$ cat src/rtl/evm_booth_scheduler.sv
// Round-robin scheduler that lets several ballot booths share one evm counting core,
// sequencing candidate_ready / vote / session_done strobes and enforcing one vote per booth.
module evm_booth_scheduler #(
  parameter int NUM_BOOTHS = 4,
  parameter int CW         = 7,
  parameter int TIMEOUT    = 16
) (
  input  logic                    clk,
  input  logic                    rst,
  input  logic                    enable,
  input  logic [NUM_BOOTHS-1:0]   booth_req,
  input  logic [2*NUM_BOOTHS-1:0] booth_choice,
  input  logic                    close_session,
  input  logic                    evm_voting_in_progress,
  output logic                    evm_candidate_ready,
  output logic [2:0]              evm_vote,
  output logic                    evm_session_done,
  output logic [NUM_BOOTHS-1:0]   booth_ack,
  output logic [NUM_BOOTHS-1:0]   booth_nack,
  output logic                    busy,
  output logic [CW-1:0]           votes_cast,
  output logic                    session_closed,
  output logic [2:0]              dbg_state
);

  localparam int PW = (NUM_BOOTHS > 1) ? $clog2(NUM_BOOTHS) : 1;
  localparam int TW = $clog2(TIMEOUT + 1);

  typedef enum logic [2:0] {
    S_IDLE     = 3'd0,
    S_GRANT    = 3'd1,
    S_WAIT_VIP = 3'd2,
    S_VOTE     = 3'd3,
    S_SETTLE   = 3'd4,
    S_RESP     = 3'd5,
    S_CLOSE    = 3'd6,
    S_CLOSED   = 3'd7
  } state_t;

  state_t                state, state_n;
  logic [PW-1:0]         gnt, gnt_n, rr_ptr, rr_ptr_n, win;
  logic [1:0]            choice, choice_n, win_choice;
  logic [NUM_BOOTHS-1:0] voted_mask, voted_mask_n;
  logic [CW-1:0]         votes_n;
  logic [TW-1:0]         tmo, tmo_n;
  logic                  found;

  logic                  cr_n, done_n;
  logic [2:0]            vote_n;
  logic [NUM_BOOTHS-1:0] ack_n, nack_n;

  // First requester strictly after rr_ptr, wrapping around.
  always_comb begin
    found = 1'b0;
    win   = '0;
    for (int k = 1; k <= NUM_BOOTHS; k++) begin
      if (!found && booth_req[(int'(rr_ptr) + k) % NUM_BOOTHS]) begin
        found = 1'b1;
        win   = PW'((int'(rr_ptr) + k) % NUM_BOOTHS);
      end
    end
    win_choice = booth_choice[2*int'(win) +: 2];
  end

  // Outputs are computed for the state being entered and registered alongside it.
  always_comb begin
    state_n      = state;
    gnt_n        = gnt;
    choice_n     = choice;
    rr_ptr_n     = rr_ptr;
    voted_mask_n = voted_mask;
    votes_n      = votes_cast;
    tmo_n        = tmo;
    cr_n         = 1'b0;
    vote_n       = 3'b000;
    done_n       = 1'b0;
    ack_n        = '0;
    nack_n       = '0;
    case (state)
      S_IDLE: begin
        if (close_session || (&voted_mask)) begin
          state_n = S_CLOSE;
          done_n  = 1'b1;
        end else if (found) begin
          gnt_n    = win;
          choice_n = win_choice;
          rr_ptr_n = win;
          if (voted_mask[win] || (win_choice == 2'b00)) begin
            state_n     = S_RESP;
            nack_n[win] = 1'b1;
          end else begin
            state_n = S_GRANT;
            cr_n    = 1'b1;
          end
        end
      end
      S_GRANT: begin
        state_n = S_WAIT_VIP;
        tmo_n   = '0;
      end
      S_WAIT_VIP: begin
        if (evm_voting_in_progress) begin
          state_n = S_VOTE;
          case (choice)
            2'b01:   vote_n = 3'b001;
            2'b10:   vote_n = 3'b010;
            2'b11:   vote_n = 3'b100;
            default: vote_n = 3'b000;
          endcase
        end else if (tmo == TW'(TIMEOUT - 1)) begin
          state_n     = S_RESP;
          nack_n[gnt] = 1'b1;
        end else begin
          tmo_n = tmo + 1'b1;
        end
      end
      S_VOTE: state_n = S_SETTLE;
      S_SETTLE: begin
        state_n           = S_RESP;
        voted_mask_n[gnt] = 1'b1;
        ack_n[gnt]        = 1'b1;
        if (votes_cast != '1) votes_n = votes_cast + 1'b1;
      end
      S_RESP:  state_n = S_IDLE;
      S_CLOSE: state_n = S_CLOSED;
      S_CLOSED: begin
        // Skip the cycle right after a nack so a booth still dropping req is not hit twice.
        if (found && !(|booth_nack)) begin
          nack_n[win] = 1'b1;
          rr_ptr_n    = win;
        end
      end
      default: state_n = S_IDLE;
    endcase
  end

  always_ff @(posedge clk or negedge rst) begin
    if (!rst) begin
      state               <= S_IDLE;
      gnt                 <= '0;
      choice              <= 2'b00;
      rr_ptr              <= PW'(NUM_BOOTHS - 1);
      voted_mask          <= '0;
      votes_cast          <= '0;
      tmo                 <= '0;
      evm_candidate_ready <= 1'b0;
      evm_vote            <= 3'b000;
      evm_session_done    <= 1'b0;
      booth_ack           <= '0;
      booth_nack          <= '0;
      busy                <= 1'b0;
      session_closed      <= 1'b0;
    end else if (!enable) begin
      state               <= S_IDLE;
      gnt                 <= '0;
      choice              <= 2'b00;
      rr_ptr              <= PW'(NUM_BOOTHS - 1);
      voted_mask          <= '0;
      votes_cast          <= '0;
      tmo                 <= '0;
      evm_candidate_ready <= 1'b0;
      evm_vote            <= 3'b000;
      evm_session_done    <= 1'b0;
      booth_ack           <= '0;
      booth_nack          <= '0;
      busy                <= 1'b0;
      session_closed      <= 1'b0;
    end else begin
      state               <= state_n;
      gnt                 <= gnt_n;
      choice              <= choice_n;
      rr_ptr              <= rr_ptr_n;
      voted_mask          <= voted_mask_n;
      votes_cast          <= votes_n;
      tmo                 <= tmo_n;
      evm_candidate_ready <= cr_n;
      evm_vote            <= vote_n;
      evm_session_done    <= done_n;
      booth_ack           <= ack_n;
      booth_nack          <= nack_n;
      busy                <= (state_n != S_IDLE) && (state_n != S_CLOSED);
      session_closed      <= (state_n == S_CLOSED);
    end
  end

  assign dbg_state = state;

endmodule

$ cat config.mk
export PLATFORM = asap7
export DESIGN_NAME = evm_booth_scheduler
export DESIGN_NICKNAME = d
export VERILOG_FILES = /design/src/rtl/evm_booth_scheduler.sv
export SDC_FILE = /design/constraint.sdc
export NUM_CORES = 1
export LEC_CHECK = 0
export BUFFER_PORTS_ARGS = -buffer_cell BUFx2_ASAP7_75t_R
export CAP_MARGIN = 30
export CORE_MARGIN = 1.5
export CORE_UTILIZATION = 57
export CORNER = BC
export DETAILED_ROUTE_END_ITERATION = 6
export GPL_TIMING_DRIVEN = 0
export HOLD_SLACK_MARGIN = 8.0
export PLACE_DENSITY_LB_ADDON = 0.2
export SLEW_MARGIN = 20
export SYNTH_ARGS = -nofsm -noshare
export SYNTH_HDL_FRONTEND = slang
export SYNTH_SLANG_ARGS = --single-unit
$ cat constraint.sdc
# times in ps, capacitances in fF
create_clock -name clk -period 315 [get_ports clk]
set_input_delay 15.75 -clock clk [delete_from_list [all_inputs] [get_ports clk]]
set_output_delay 15.75 -clock clk [all_outputs]
set_load 2 [all_outputs]
==> results of run 1 <==
## area by class of cell
| type | instances | area share (%) |
|---|---|---|
| clock inverters | 1 | 0.177 |
| tie cells | 40 | 4.25 |
| clock buffers | 7 | 1.73 |
| plain buffers | 9 | 1.95 |
| flip-flops and latches | 40 | 36.8 |
| multi-input cells | 149 | 37.2 |
| inverters | 53 | 5.63 |
| repair buffers | 47 | 8.32 |
| well taps | 56 | 3.96 |
## routing by layer
metal	track usage, %	part of all wire, %
M2	14.8	35
M3	14.3	52
M4	2.19	9.1
M5	2.49	4.1
M6	0	0
M7	0	0
## cells in the final DEF, fill, tap and decap left out, drive strengths merged, types with 3 or more instances in the layout
master	Yosys	final
OAI21	6	6
OA211	5	5
AND2	10	10
BUF	9	63
OR3	20	20
OA21	12	12
NAND2	13	13
AO32	4	4
NOR2	8	8
AND3	19	19
OR4	3	3
AOI21	5	5
AND4	9	9
AO21	19	19
TIEHI	1	40
INV	53	54
OR2	5	5
DFFASRHQN	40	40
## path summary, 6_finish.rpt
path                                         from       endpoint  slack, ps
max                                     rr_ptr[1]  booth_nack[2]         51
max reg2reg                             rr_ptr[1]  booth_nack[2]         51
min in group asynchronous                     rst  votes_cast[3]         14
min                        evm_voting_in_progress    evm_vote[1]         14
min reg2reg                             choice[1]    evm_vote[0]         42
max in group asynchronous                     rst      rr_ptr[1]        240
## logic make-up after synthesis
logic type	synth area share, %
buffers and inverters	9.28
other	0.130
and+or+nand+nor	26.0
AOI/OAI and AO/OA	18.6
xor gates and xnor gates	0.954
DFF	45.1
## registers in the layout, indices dropped and copies added (netlist names)
name and count:
busy 1, booth_nack 4, evm_session_done 1, voted_mask 4, rr_ptr 2, session_closed 1, votes_cast 7, tmo 5
gnt 2, evm_candidate_ready 1, choice 2, booth_ack 4, dbg_state 3, evm_vote 3
## worst max-delay path, stage by stage, from the launching register on
cell and delay (ps):
DFFASRHQNx1 63, AND2x4 23, AO21x1 18, AOI221x1 19, BUFx6f 20, OR3x2 14
AND4x2 30, AO21x2 23, AND4x1 22, OA21x2 16
## power by group
| part | switching, mW | internal [mW] | total, mW |
|---|---|---|---|
| clock | 0.0643 | 0.0518 | 0.116 |
| sequential | 0.0294 | 0.172 | 0.202 |
| combinational | 0.165 | 0.152 | 0.317 |
## stage by stage
stage	total power, mW	utilization [%]	hold slack (ps)	area (um^2)	instances
after floorplan	0.468	-	-10.0	35.3	291
after global placement	0.517	68.8	33.5	39.9	387
after detailed placement	0.520	68.8	33.4	39.9	387
after CTS	0.635	71.1	12.4	41.2	402
after global routing	0.655	71.1	12.3	41.2	402
final	0.634	71.1	13.8	41.2	402
==> results by group, run 1 <==
Die
  – DIE WIDTH: 10.7 um
  – Core area: 58.0 um^2
  – DIE AREA: 114 um^2
  – Ports: 42
  – # rows: 28
  – DIE HEIGHT: 10.7 um
  – Initial Util: 58.0%

Synthesis
  – Flops & latches, synth: 40
  – Mapped Area: about 34 um^2
  – Area leader, netlist: DFFASRHQNx1
  – Syn_area_per_cell: between 0.1 and 0.15 um^2
  – Post-synth top cells: INVx1, DFFASRHQNx1, AND3x1, AO21x1, NAND2x1
  – Most common cell in the netlist: INVx1
  – Seq/Total Area, Yosys: 45.1%
  – Ys async rst share: 100%
  – Synth Warn #: 1
  – Cells after synthesis: 252
  – Synth unique cells: 33
  – Top cell type's share of synthesized area: a little under half
  – Top post-synthesis cells by area: DFFASRHQNx1, INVx1, AND3x1
  – Prevailing post-synth register cell: DFFASRHQNx1

Finish
  – Area of the multi-input gates: 15.3 um^2
  – Area Growth Syn to Fin: 22.5%
  – Fill count: 344
  – Net count, final: 362
  – Antenna Cells: 0
  – Share of layout cells above drive strength 1: between 30% and 40%
  – Reg area: 15.2 um^2

STA
  – Final Worst Setup Slack: around 51 ps
  – Maximum clock frequency: 3.78 GHz
  – TNS Setup: 0 ps
  – Final setup violation count: 0
  – Fin crit share: 83.9%
  – Pins Over Slew Limit: 0
  – Final hold vios: 0
  – Slew @ Worst Pin: around 130 ps
  – Setup Skew: approximately 3.2 ps
  – Fin crit period: roughly 260 ps
  – Unrepaired setup endpoints after global routing: no
  – Slew headroom: 59.3%

Worst hold path
  – Hold Path Stages: 4
  – Min-Delay Path Class: in2reg

Placement
  – Port buffer count: 40
  – RePlAce Congestion: roughly 0.55
  – Final HPWL DP: 496 um
  – Pre-CTS setup slack: 56.1 ps

Worst setup path
  – Critical Path RT: 342 ps
  – Worst Setup End Kind: register
  – Crit path DAT: between 200 and 300 ps
  – Reg2Reg Depth: 9
  – CP startpoint kind: register
  – WS Path Type: reg2reg
  – CP max FO: 10

GRT
  – First-pass GRT wire length: ~1000 um
  – Grt total ovfl: 0
  – Total track usage: 6.92%
  – Vias in the first global route: between 2000 and 2500
  – Largest net degree at the start of global routing: 40

Status
  – Run status: complete, no violations

Route
  – Routed vias: about 2600
  – Routed wl M4: approximately 58 um
  – WL per Instance: 1.58 um
  – WL M2: 220 um
  – Post-Route WL: 635 um
  – Length of the first detailed-routing pass in iterations: 4
  – # DRC: 0
  – Vias per cell: 6.41
  – Initial drt markers: 65
  – M3 WL: 330 um
  – Post-DRT Antenna Nets: 0

Clock tree
  – Clock Tree Buf Depth: 2
  – CTS Hold Bufs: 7
  – Post-cts sizing count: 0
  – Reg clk slew, reported paths: 27 ps
  – Clk Latency, worst-skew pair: 40 ps
  – CTS tree: done
  – Post-CTS Setup Bufs: 0
  – H-tree depth: 2
  – Clk root buf: BUFx2
  – Total CTS buffers: 5
  – CTS Sinks: 40

Flow run
  – Max Cap Viol: 0

Power and ir drop
  – Maximum vdd drop: about 3.5 mV
  – Pleak: around 21 nW
  – PD cells: about 15000 nW/um^2
Note: power is estimated with default switching activity, not from simulation.
==> run 2: changes to the inputs <==
Settings changed: CORE_UTILIZATION 57 to 51.
Clock period 315 ps to 220 ps, I/O delays scaled along.
==> results by group, run 2 (synthesized netlist as in run 1, its figures left out) <==
Power and ir drop
  – Sequential share of power: 31.1% (-0.7 points)
  – Clk network pwr share: 17.4% (-0.9 points)
  – Pleak: 21.6 nW (+3.3%)
  – Maximum vdd drop: 4.42 mV (+26%)
  – PD cells: 22000 nW/um^2 (+43%)
  – Combinational Power Share: 51.5% (+1.6 points)
  – Switching Fraction: 40.4% (-0.35 points)
  – Psw: 0.373 mW (+44%)
  – Internal power: 0.551 mW (+46%)

Finish
  – Commonest non-fill, non-tap cell in the layout: BUFx2
  – Net count, final: 371 (+2.5%)
  – Largest registers: votes_cast (7), tmo (5)
  – Area Growth Syn to Fin: 24.9%
  – Most frequent cells in the layout: BUFx2, INVx1, DFFASRHQNx1, TIEHIx1, AND3x1
  – Fill count: 371 (+7.8%)
  – Antenna Cells: 0 (unchanged)
  – Largest Register: votes_cast
  – Share of layout cells above drive strength 1: 36.9% (+2.8 points)
  – Fin cells: 413 (+2.7%)
  – Final instance area: 42.0 um^2 (+2.0%)
  – Max FFs per register: 7 (unchanged)
  – Final cell utilization of the core: 66.2% (-4.8 points)

Die
  – Initial Util: 53.0% (-5.0 points)
  – Ports: 42 (unchanged)
  – DIE WIDTH: 11.1 um (+4.1%)
  – Core area: 63.4 um^2 (+9.4%)
  – DIE HEIGHT: 11.1 um (+4.1%)
  – DIE AREA: 124 um^2 (+8.4%)
  – # rows: 29 (+3.6%)

Worst setup path
  – CP startpoint kind: register
  – R2R setup slack: -33 ps (-84 ps)
  – WS Path Type: reg2reg
  – Reg-to-Reg Start: rr_ptr[1]
  – Worst Setup End Kind: register
  – Critical Path RT: 247 ps (-96 ps)
  – Reg2Reg Depth: 9 (unchanged)
  – Worst reg2reg endpoint: booth_nack[2]
  – Crit path DAT: 280 ps (-12 ps)
  – CP max FO: 7 (-3)

Flow run
  – Max Cap Viol: 0 (unchanged)

STA
  – Setup Skew: 3.63 ps (+0.425 ps)
  – Final setup violation count: 9 (+9)
  – Slew @ Worst Pin: 125 ps (-4.72 ps)
  – Unrepaired setup endpoints after global routing: yes
  – Fin crit period: 253 ps (-11.4 ps)
  – Pins Over Slew Limit: 0 (unchanged)
  – Final hold vios: 0 (unchanged)
  – Final Worst Setup Slack: -32.9 ps (-83.6 ps)
  – Maximum clock frequency: 3.95 GHz (+4.5%)
  – Slew headroom: 60.8% (+1.5 points)
  – Fin crit share: 115% (+31 points)

Route
  – Post-DRT Antenna Nets: 0 (unchanged)
  – Length of the first detailed-routing pass in iterations: 3 (-1)
  – WL per Instance: 1.55 um (-1.6%)
  – Post-Route WL: 642 um (+1.1%)
  – Vias per cell: 6.27 (-2.2%)
  – Initial drt markers: 55 (-15%)
  – Routed vias: 2590 (+0.47%)
  – # DRC: 0 (unchanged)

Clock tree
  – Clk root buf: BUFx2
  – Total CTS buffers: 5 (unchanged)
  – Clk Latency, worst-skew pair: 40 ps (about the same)
  – H-tree depth: 2 (unchanged)
  – Reg clk slew, reported paths: 27 ps (about the same)
  – CTS tree: done
  – CTS Sinks: 40 (unchanged)
  – Clock Tree Buf Depth: 2 (unchanged)

Worst hold path
  – Min-Delay Path Class: in2async

Placement
  – Placed Area: 40.0 um^2 (+0.18%)
  – Port buffer count: 40 (unchanged)
  – Final HPWL DP: 487 um (-1.8%)
  – Placed Cells: 389 (+0.52%)
  – RePlAce Congestion: 0.532 (-3.8%)

GRT
  – Grt total ovfl: 0 (unchanged)
  – Total track usage: 6.46% (-0.47 points)
  – Largest net degree at the start of global routing: 39 (-2.5%)
  – First-pass GRT wire length: 1040 um (+1.3%)
  – Vias in the first global route: 2329 (-1.7%)

Status
  – Run status: complete, but fails checks
  – Failing checks: setup timing
## run 2: repair_timing
| item | CTS | global route |
|---|---|---|
| hold buffers | 10 | 0 |
| setup endpoints to repair | 9 | 12 |
| resized for setup | 0 | 3 |
| endpoints found under the hold margin | 49 | 0 |
| pin swaps | 11 | 5 |
| gates cloned | 0 | 0 |
| setup buffers | 6 | 0 |
## run 2: through the flow
| step | setup WS, ps | total power, mW | hold WS, ps | setup TNS, ps |
|---|---|---|---|---|
| after global routing | -39.2 | 0.955 | 8.19 | -284 |
| after CTS | -31.7 | 0.923 | 8.15 | -222 |
| final | -32.9 | 0.924 | 8.56 | -233 |
| after detailed placement | -35.7 | 0.744 | 28.3 | -230 |
| after floorplan | -21.5 | 0.671 | -14.8 | -125 |
| after global placement | -34.8 | 0.740 | 29.0 | -223 |
## run 2: power by group through the flow
stage | Clock (mW) | Combinational (mW) | Sequential [mW]
final | 0.160 | 0.476 | 0.287
after global routing | 0.171 | 0.494 | 0.290
after CTS | 0.163 | 0.473 | 0.287
after detailed placement | 0 | 0.450 | 0.294
after global placement | 0 | 0.447 | 0.293
after floorplan | 0 | 0.382 | 0.289
## run 2: worst max-delay path by stage
stage	startpoint	endpoint	slack, ps	cells past startpoint
after floorplan	rr_ptr[1]	booth_nack[3]	-22	9
after global placement	rr_ptr[1]	booth_nack[2]	-35	8
after detailed placement	rr_ptr[1]	booth_nack[2]	-36	8
after CTS	rr_ptr[1]	booth_nack[2]	-32	9
after global routing	rr_ptr[1]	booth_nack[2]	-39	9
final	rr_ptr[1]	booth_nack[2]	-33	9
## run 2: final cells by class
type,instances,area (um^2),area share (%)
Clock buffer,7,0.671,1.60
Buffer,9,0.802,1.91
Sequential cell,40,15.2,36.1
Tie cell,40,1.75,4.17
Inverter,53,2.33,5.55
Multi-Input combinational cell,149,15.4,36.5
Timing Repair Buffer,56,4.17,9.93
Clock inverter,1,0.0729,0.174
Tap cell,58,1.69,4.03
## run 2: critical path, cell delays in order (launching register included)
cell         delay [ps]
DFFASRHQNx1          61
INVx1                19
AO21x1               18
AO221x1              21
BUFx6f               15
OR3x4                15
AND4x2               29
AO21x2               22
AND4x1               23
OA21x2               16
## run 2: layer usage
layer | routed length (um) | vias to the layer above | global-route usage (%)
M1 | - | 1007 | -
M2 | 240 | 1369 | 14.5
M3 | 311 | 189 | 12.7
M4 | 70 | 25 | 2.18
M5 | 19 | 0 | 2.05
M6 | 0 | 0 | 0
M7 | 0 | - | 0
==> run 3: changes to the inputs <==
Settings changed: SETUP_SLACK_MARGIN from default to 5.0.
Clock period 220 ps to 209 ps, I/O delays scaled along.
==> results by group, run 3 (synthesized netlist as in run 1, its figures left out) <==
Placement
  – Final HPWL DP: 481 um (-1.2%)
  – Placed Cells: 389 (unchanged)
  – RePlAce Congestion: 0.530 (-0.30%)
  – Placed Area: 40.0 um^2 (+0.11%)
  – Port buffer count: 40 (unchanged)
  – Pre-CTS setup slack: -46.8 ps (-11.0 ps)

GRT
  – Total track usage: 6.50% (+0.046 points)
  – Largest net degree at the start of global routing: 39 (unchanged)
  – Vias in the first global route: 2412 (+3.6%)
  – First-pass GRT wire length: 1070 um (+2.6%)
  – Grt total ovfl: 0 (unchanged)

Route
  – Post-DRT Antenna Nets: 0 (unchanged)
  – Length of the first detailed-routing pass in iterations: 2 (-1)
  – Initial drt markers: 51 (-7.3%)
  – # DRC: 0 (unchanged)
  – Post-Route WL: 639 um (-0.47%)
  – Routed vias: 2545 (-1.7%)
  – WL per Instance: 1.51 um (-3.0%)
  – Vias per cell: 6.00 (-4.3%)

Worst setup path
  – Reg2Reg Depth: 8 (-1)
  – WS Path Type: reg2reg
  – CP startpoint kind: register
  – Critical Path RT: 235 ps (-11 ps)
  – Crit path DAT: 277 ps (-2 ps)
  – Worst reg2reg endpoint: booth_nack[3]
  – R2R setup slack: -42 ps (-9 ps)
  – CP max FO: 7 (unchanged)
  – Reg-to-Reg Start: rr_ptr[1]
  – Worst Setup End Kind: register

Die
  – Core area: 63.4 um^2 (unchanged)
  – DIE HEIGHT: 11.1 um (unchanged)
  – # rows: 29 (unchanged)
  – DIE WIDTH: 11.1 um (unchanged)
  – Ports: 42 (unchanged)
  – DIE AREA: 124 um^2 (unchanged)
  – Initial Util: 53.0% (unchanged)

Flow run
  – Max Cap Viol: 0 (unchanged)

STA
  – Unrepaired setup endpoints after global routing: yes
  – Slew @ Worst Pin: 117 ps (-8.40 ps)
  – Fin crit period: 251 ps (-1.98 ps)
  – Hold slack: 7.63 ps (-0.925 ps)
  – Fin crit share: 120% (+5.1 points)
  – Final Worst Setup Slack: -41.9 ps (-9.02 ps)
  – Final setup violation count: 9 (unchanged)
  – Pins Over Slew Limit: 0 (unchanged)
  – Maximum clock frequency: 3.99 GHz (+0.79%)
  – Setup Skew: 3.69 ps (+0.0611 ps)
  – Final hold vios: 0 (unchanged)
  – Slew headroom: 63.4% (+2.6 points)

Finish
  – Fin cells: 424 (+2.7%)
  – Largest Register: votes_cast
  – Most frequent cells in the layout: BUFx2, INVx1, DFFASRHQNx1, TIEHIx1, AND3x1
  – Final cell utilization of the core: 68.3% (+2.1 points)
  – Final instance area: 43.3 um^2 (+3.1%)
  – Area Growth Syn to Fin: 28.8%
  – Commonest non-fill, non-tap cell in the layout: BUFx2
  – Share of layout cells above drive strength 1: 39.1% (+2.2 points)
  – Max FFs per register: 7 (unchanged)
  – Antenna Cells: 0 (unchanged)
  – Largest registers: votes_cast (7), tmo (5)
  – Net count, final: 382 (+3.0%)

Clock tree
  – Total CTS buffers: 5 (unchanged)
  – Clk Latency, worst-skew pair: 39 ps (about the same)
  – CTS tree: done
  – Reg clk slew, reported paths: 27 ps (about the same)
  – Clk root buf: BUFx2
  – Clock Tree Buf Depth: 2 (unchanged)
  – CTS Sinks: 40 (unchanged)
  – H-tree depth: 2 (unchanged)

Status
  – Failing checks: setup timing
  – Run status: complete, but fails checks

Power and ir drop
  – Maximum vdd drop: 6.11 mV (+38%)
  – PD cells: 24100 nW/um^2 (+9.8%)
  – Pleak: 23.3 nW (+7.9%)

Worst hold path
  – Min-Delay Path Class: in2async
[run 3: final cells by class]
class,instances,area [um^2]
Multi-Input combinational cell,149,15.4
Clock buffer,8,1.01
Tie cell,40,1.75
Timing Repair Buffer,67,5.12
Inverter,53,2.35
Buffer,9,0.889
Fill cell,379,20.1
Tap cell,58,1.69
Sequential cell,40,15.2
[run 3: how the worst max path moves through the flow]
stage	depth (start not counted)	slack (ps)	from	to
finish	8	-42	rr_ptr[1]	booth_nack[3]
global route	9	-49	rr_ptr[1]	booth_nack[3]
CTS	9	-42	rr_ptr[1]	booth_nack[3]
detailed placement	8	-47	rr_ptr[1]	booth_nack[2]
global placement	8	-46	rr_ptr[1]	booth_nack[2]
floorplan	9	-33	rr_ptr[1]	booth_nack[3]
[run 3: power by group]
part / switching (mW) / internal (mW) / total (mW)
clock: 0.0930 / 0.119 / 0.212
combinational: 0.264 / 0.272 / 0.536
sequential: 0.0381 / 0.260 / 0.298
total: 0.395 / 0.650 / 1.05
[run 3: per-stage QoR]
step	total power [mW]	TNS, ps
finish	1.05	-314
CTS	1.03	-318
global route	1.08	-376
floorplan	0.708	-223
detailed placement	0.784	-335
global placement	0.780	-319
[run 3: routing by layer]
| metal | vias to the layer above | wire, um | global-route usage (%) |
|---|---|---|---|
| M6 | 0 | 0 | 0 |
| M5 | 0 | 16 | 1.58 |
| M2 | 1333 | 243 | 14.7 |
| M7 | - | 0 | 0 |
| M1 | 1029 | - | - |
| M4 | 24 | 74 | 2.47 |
| M3 | 159 | 303 | 12.9 |
[run 3: critical path, cell delays in order (launching register included)]
cell	delay, ps
DFFASRHQNx1	59
BUFx3	21
OR3x2	24
AOI21x1	20
OR3x4	22
AND4x2	30
AO21x2	22
AND4x1	22
OA21x2	15
[run 3: what timing repair did]
item | 4_1_cts | 5_1_grt
setup buffers | 10 | 6
resized for setup | 3 | 1
endpoints found under the setup margin | 16 | 14
endpoints found under the hold margin | 49 | 0
pin swaps | 20 | 11
hold buffers | 11 | 0
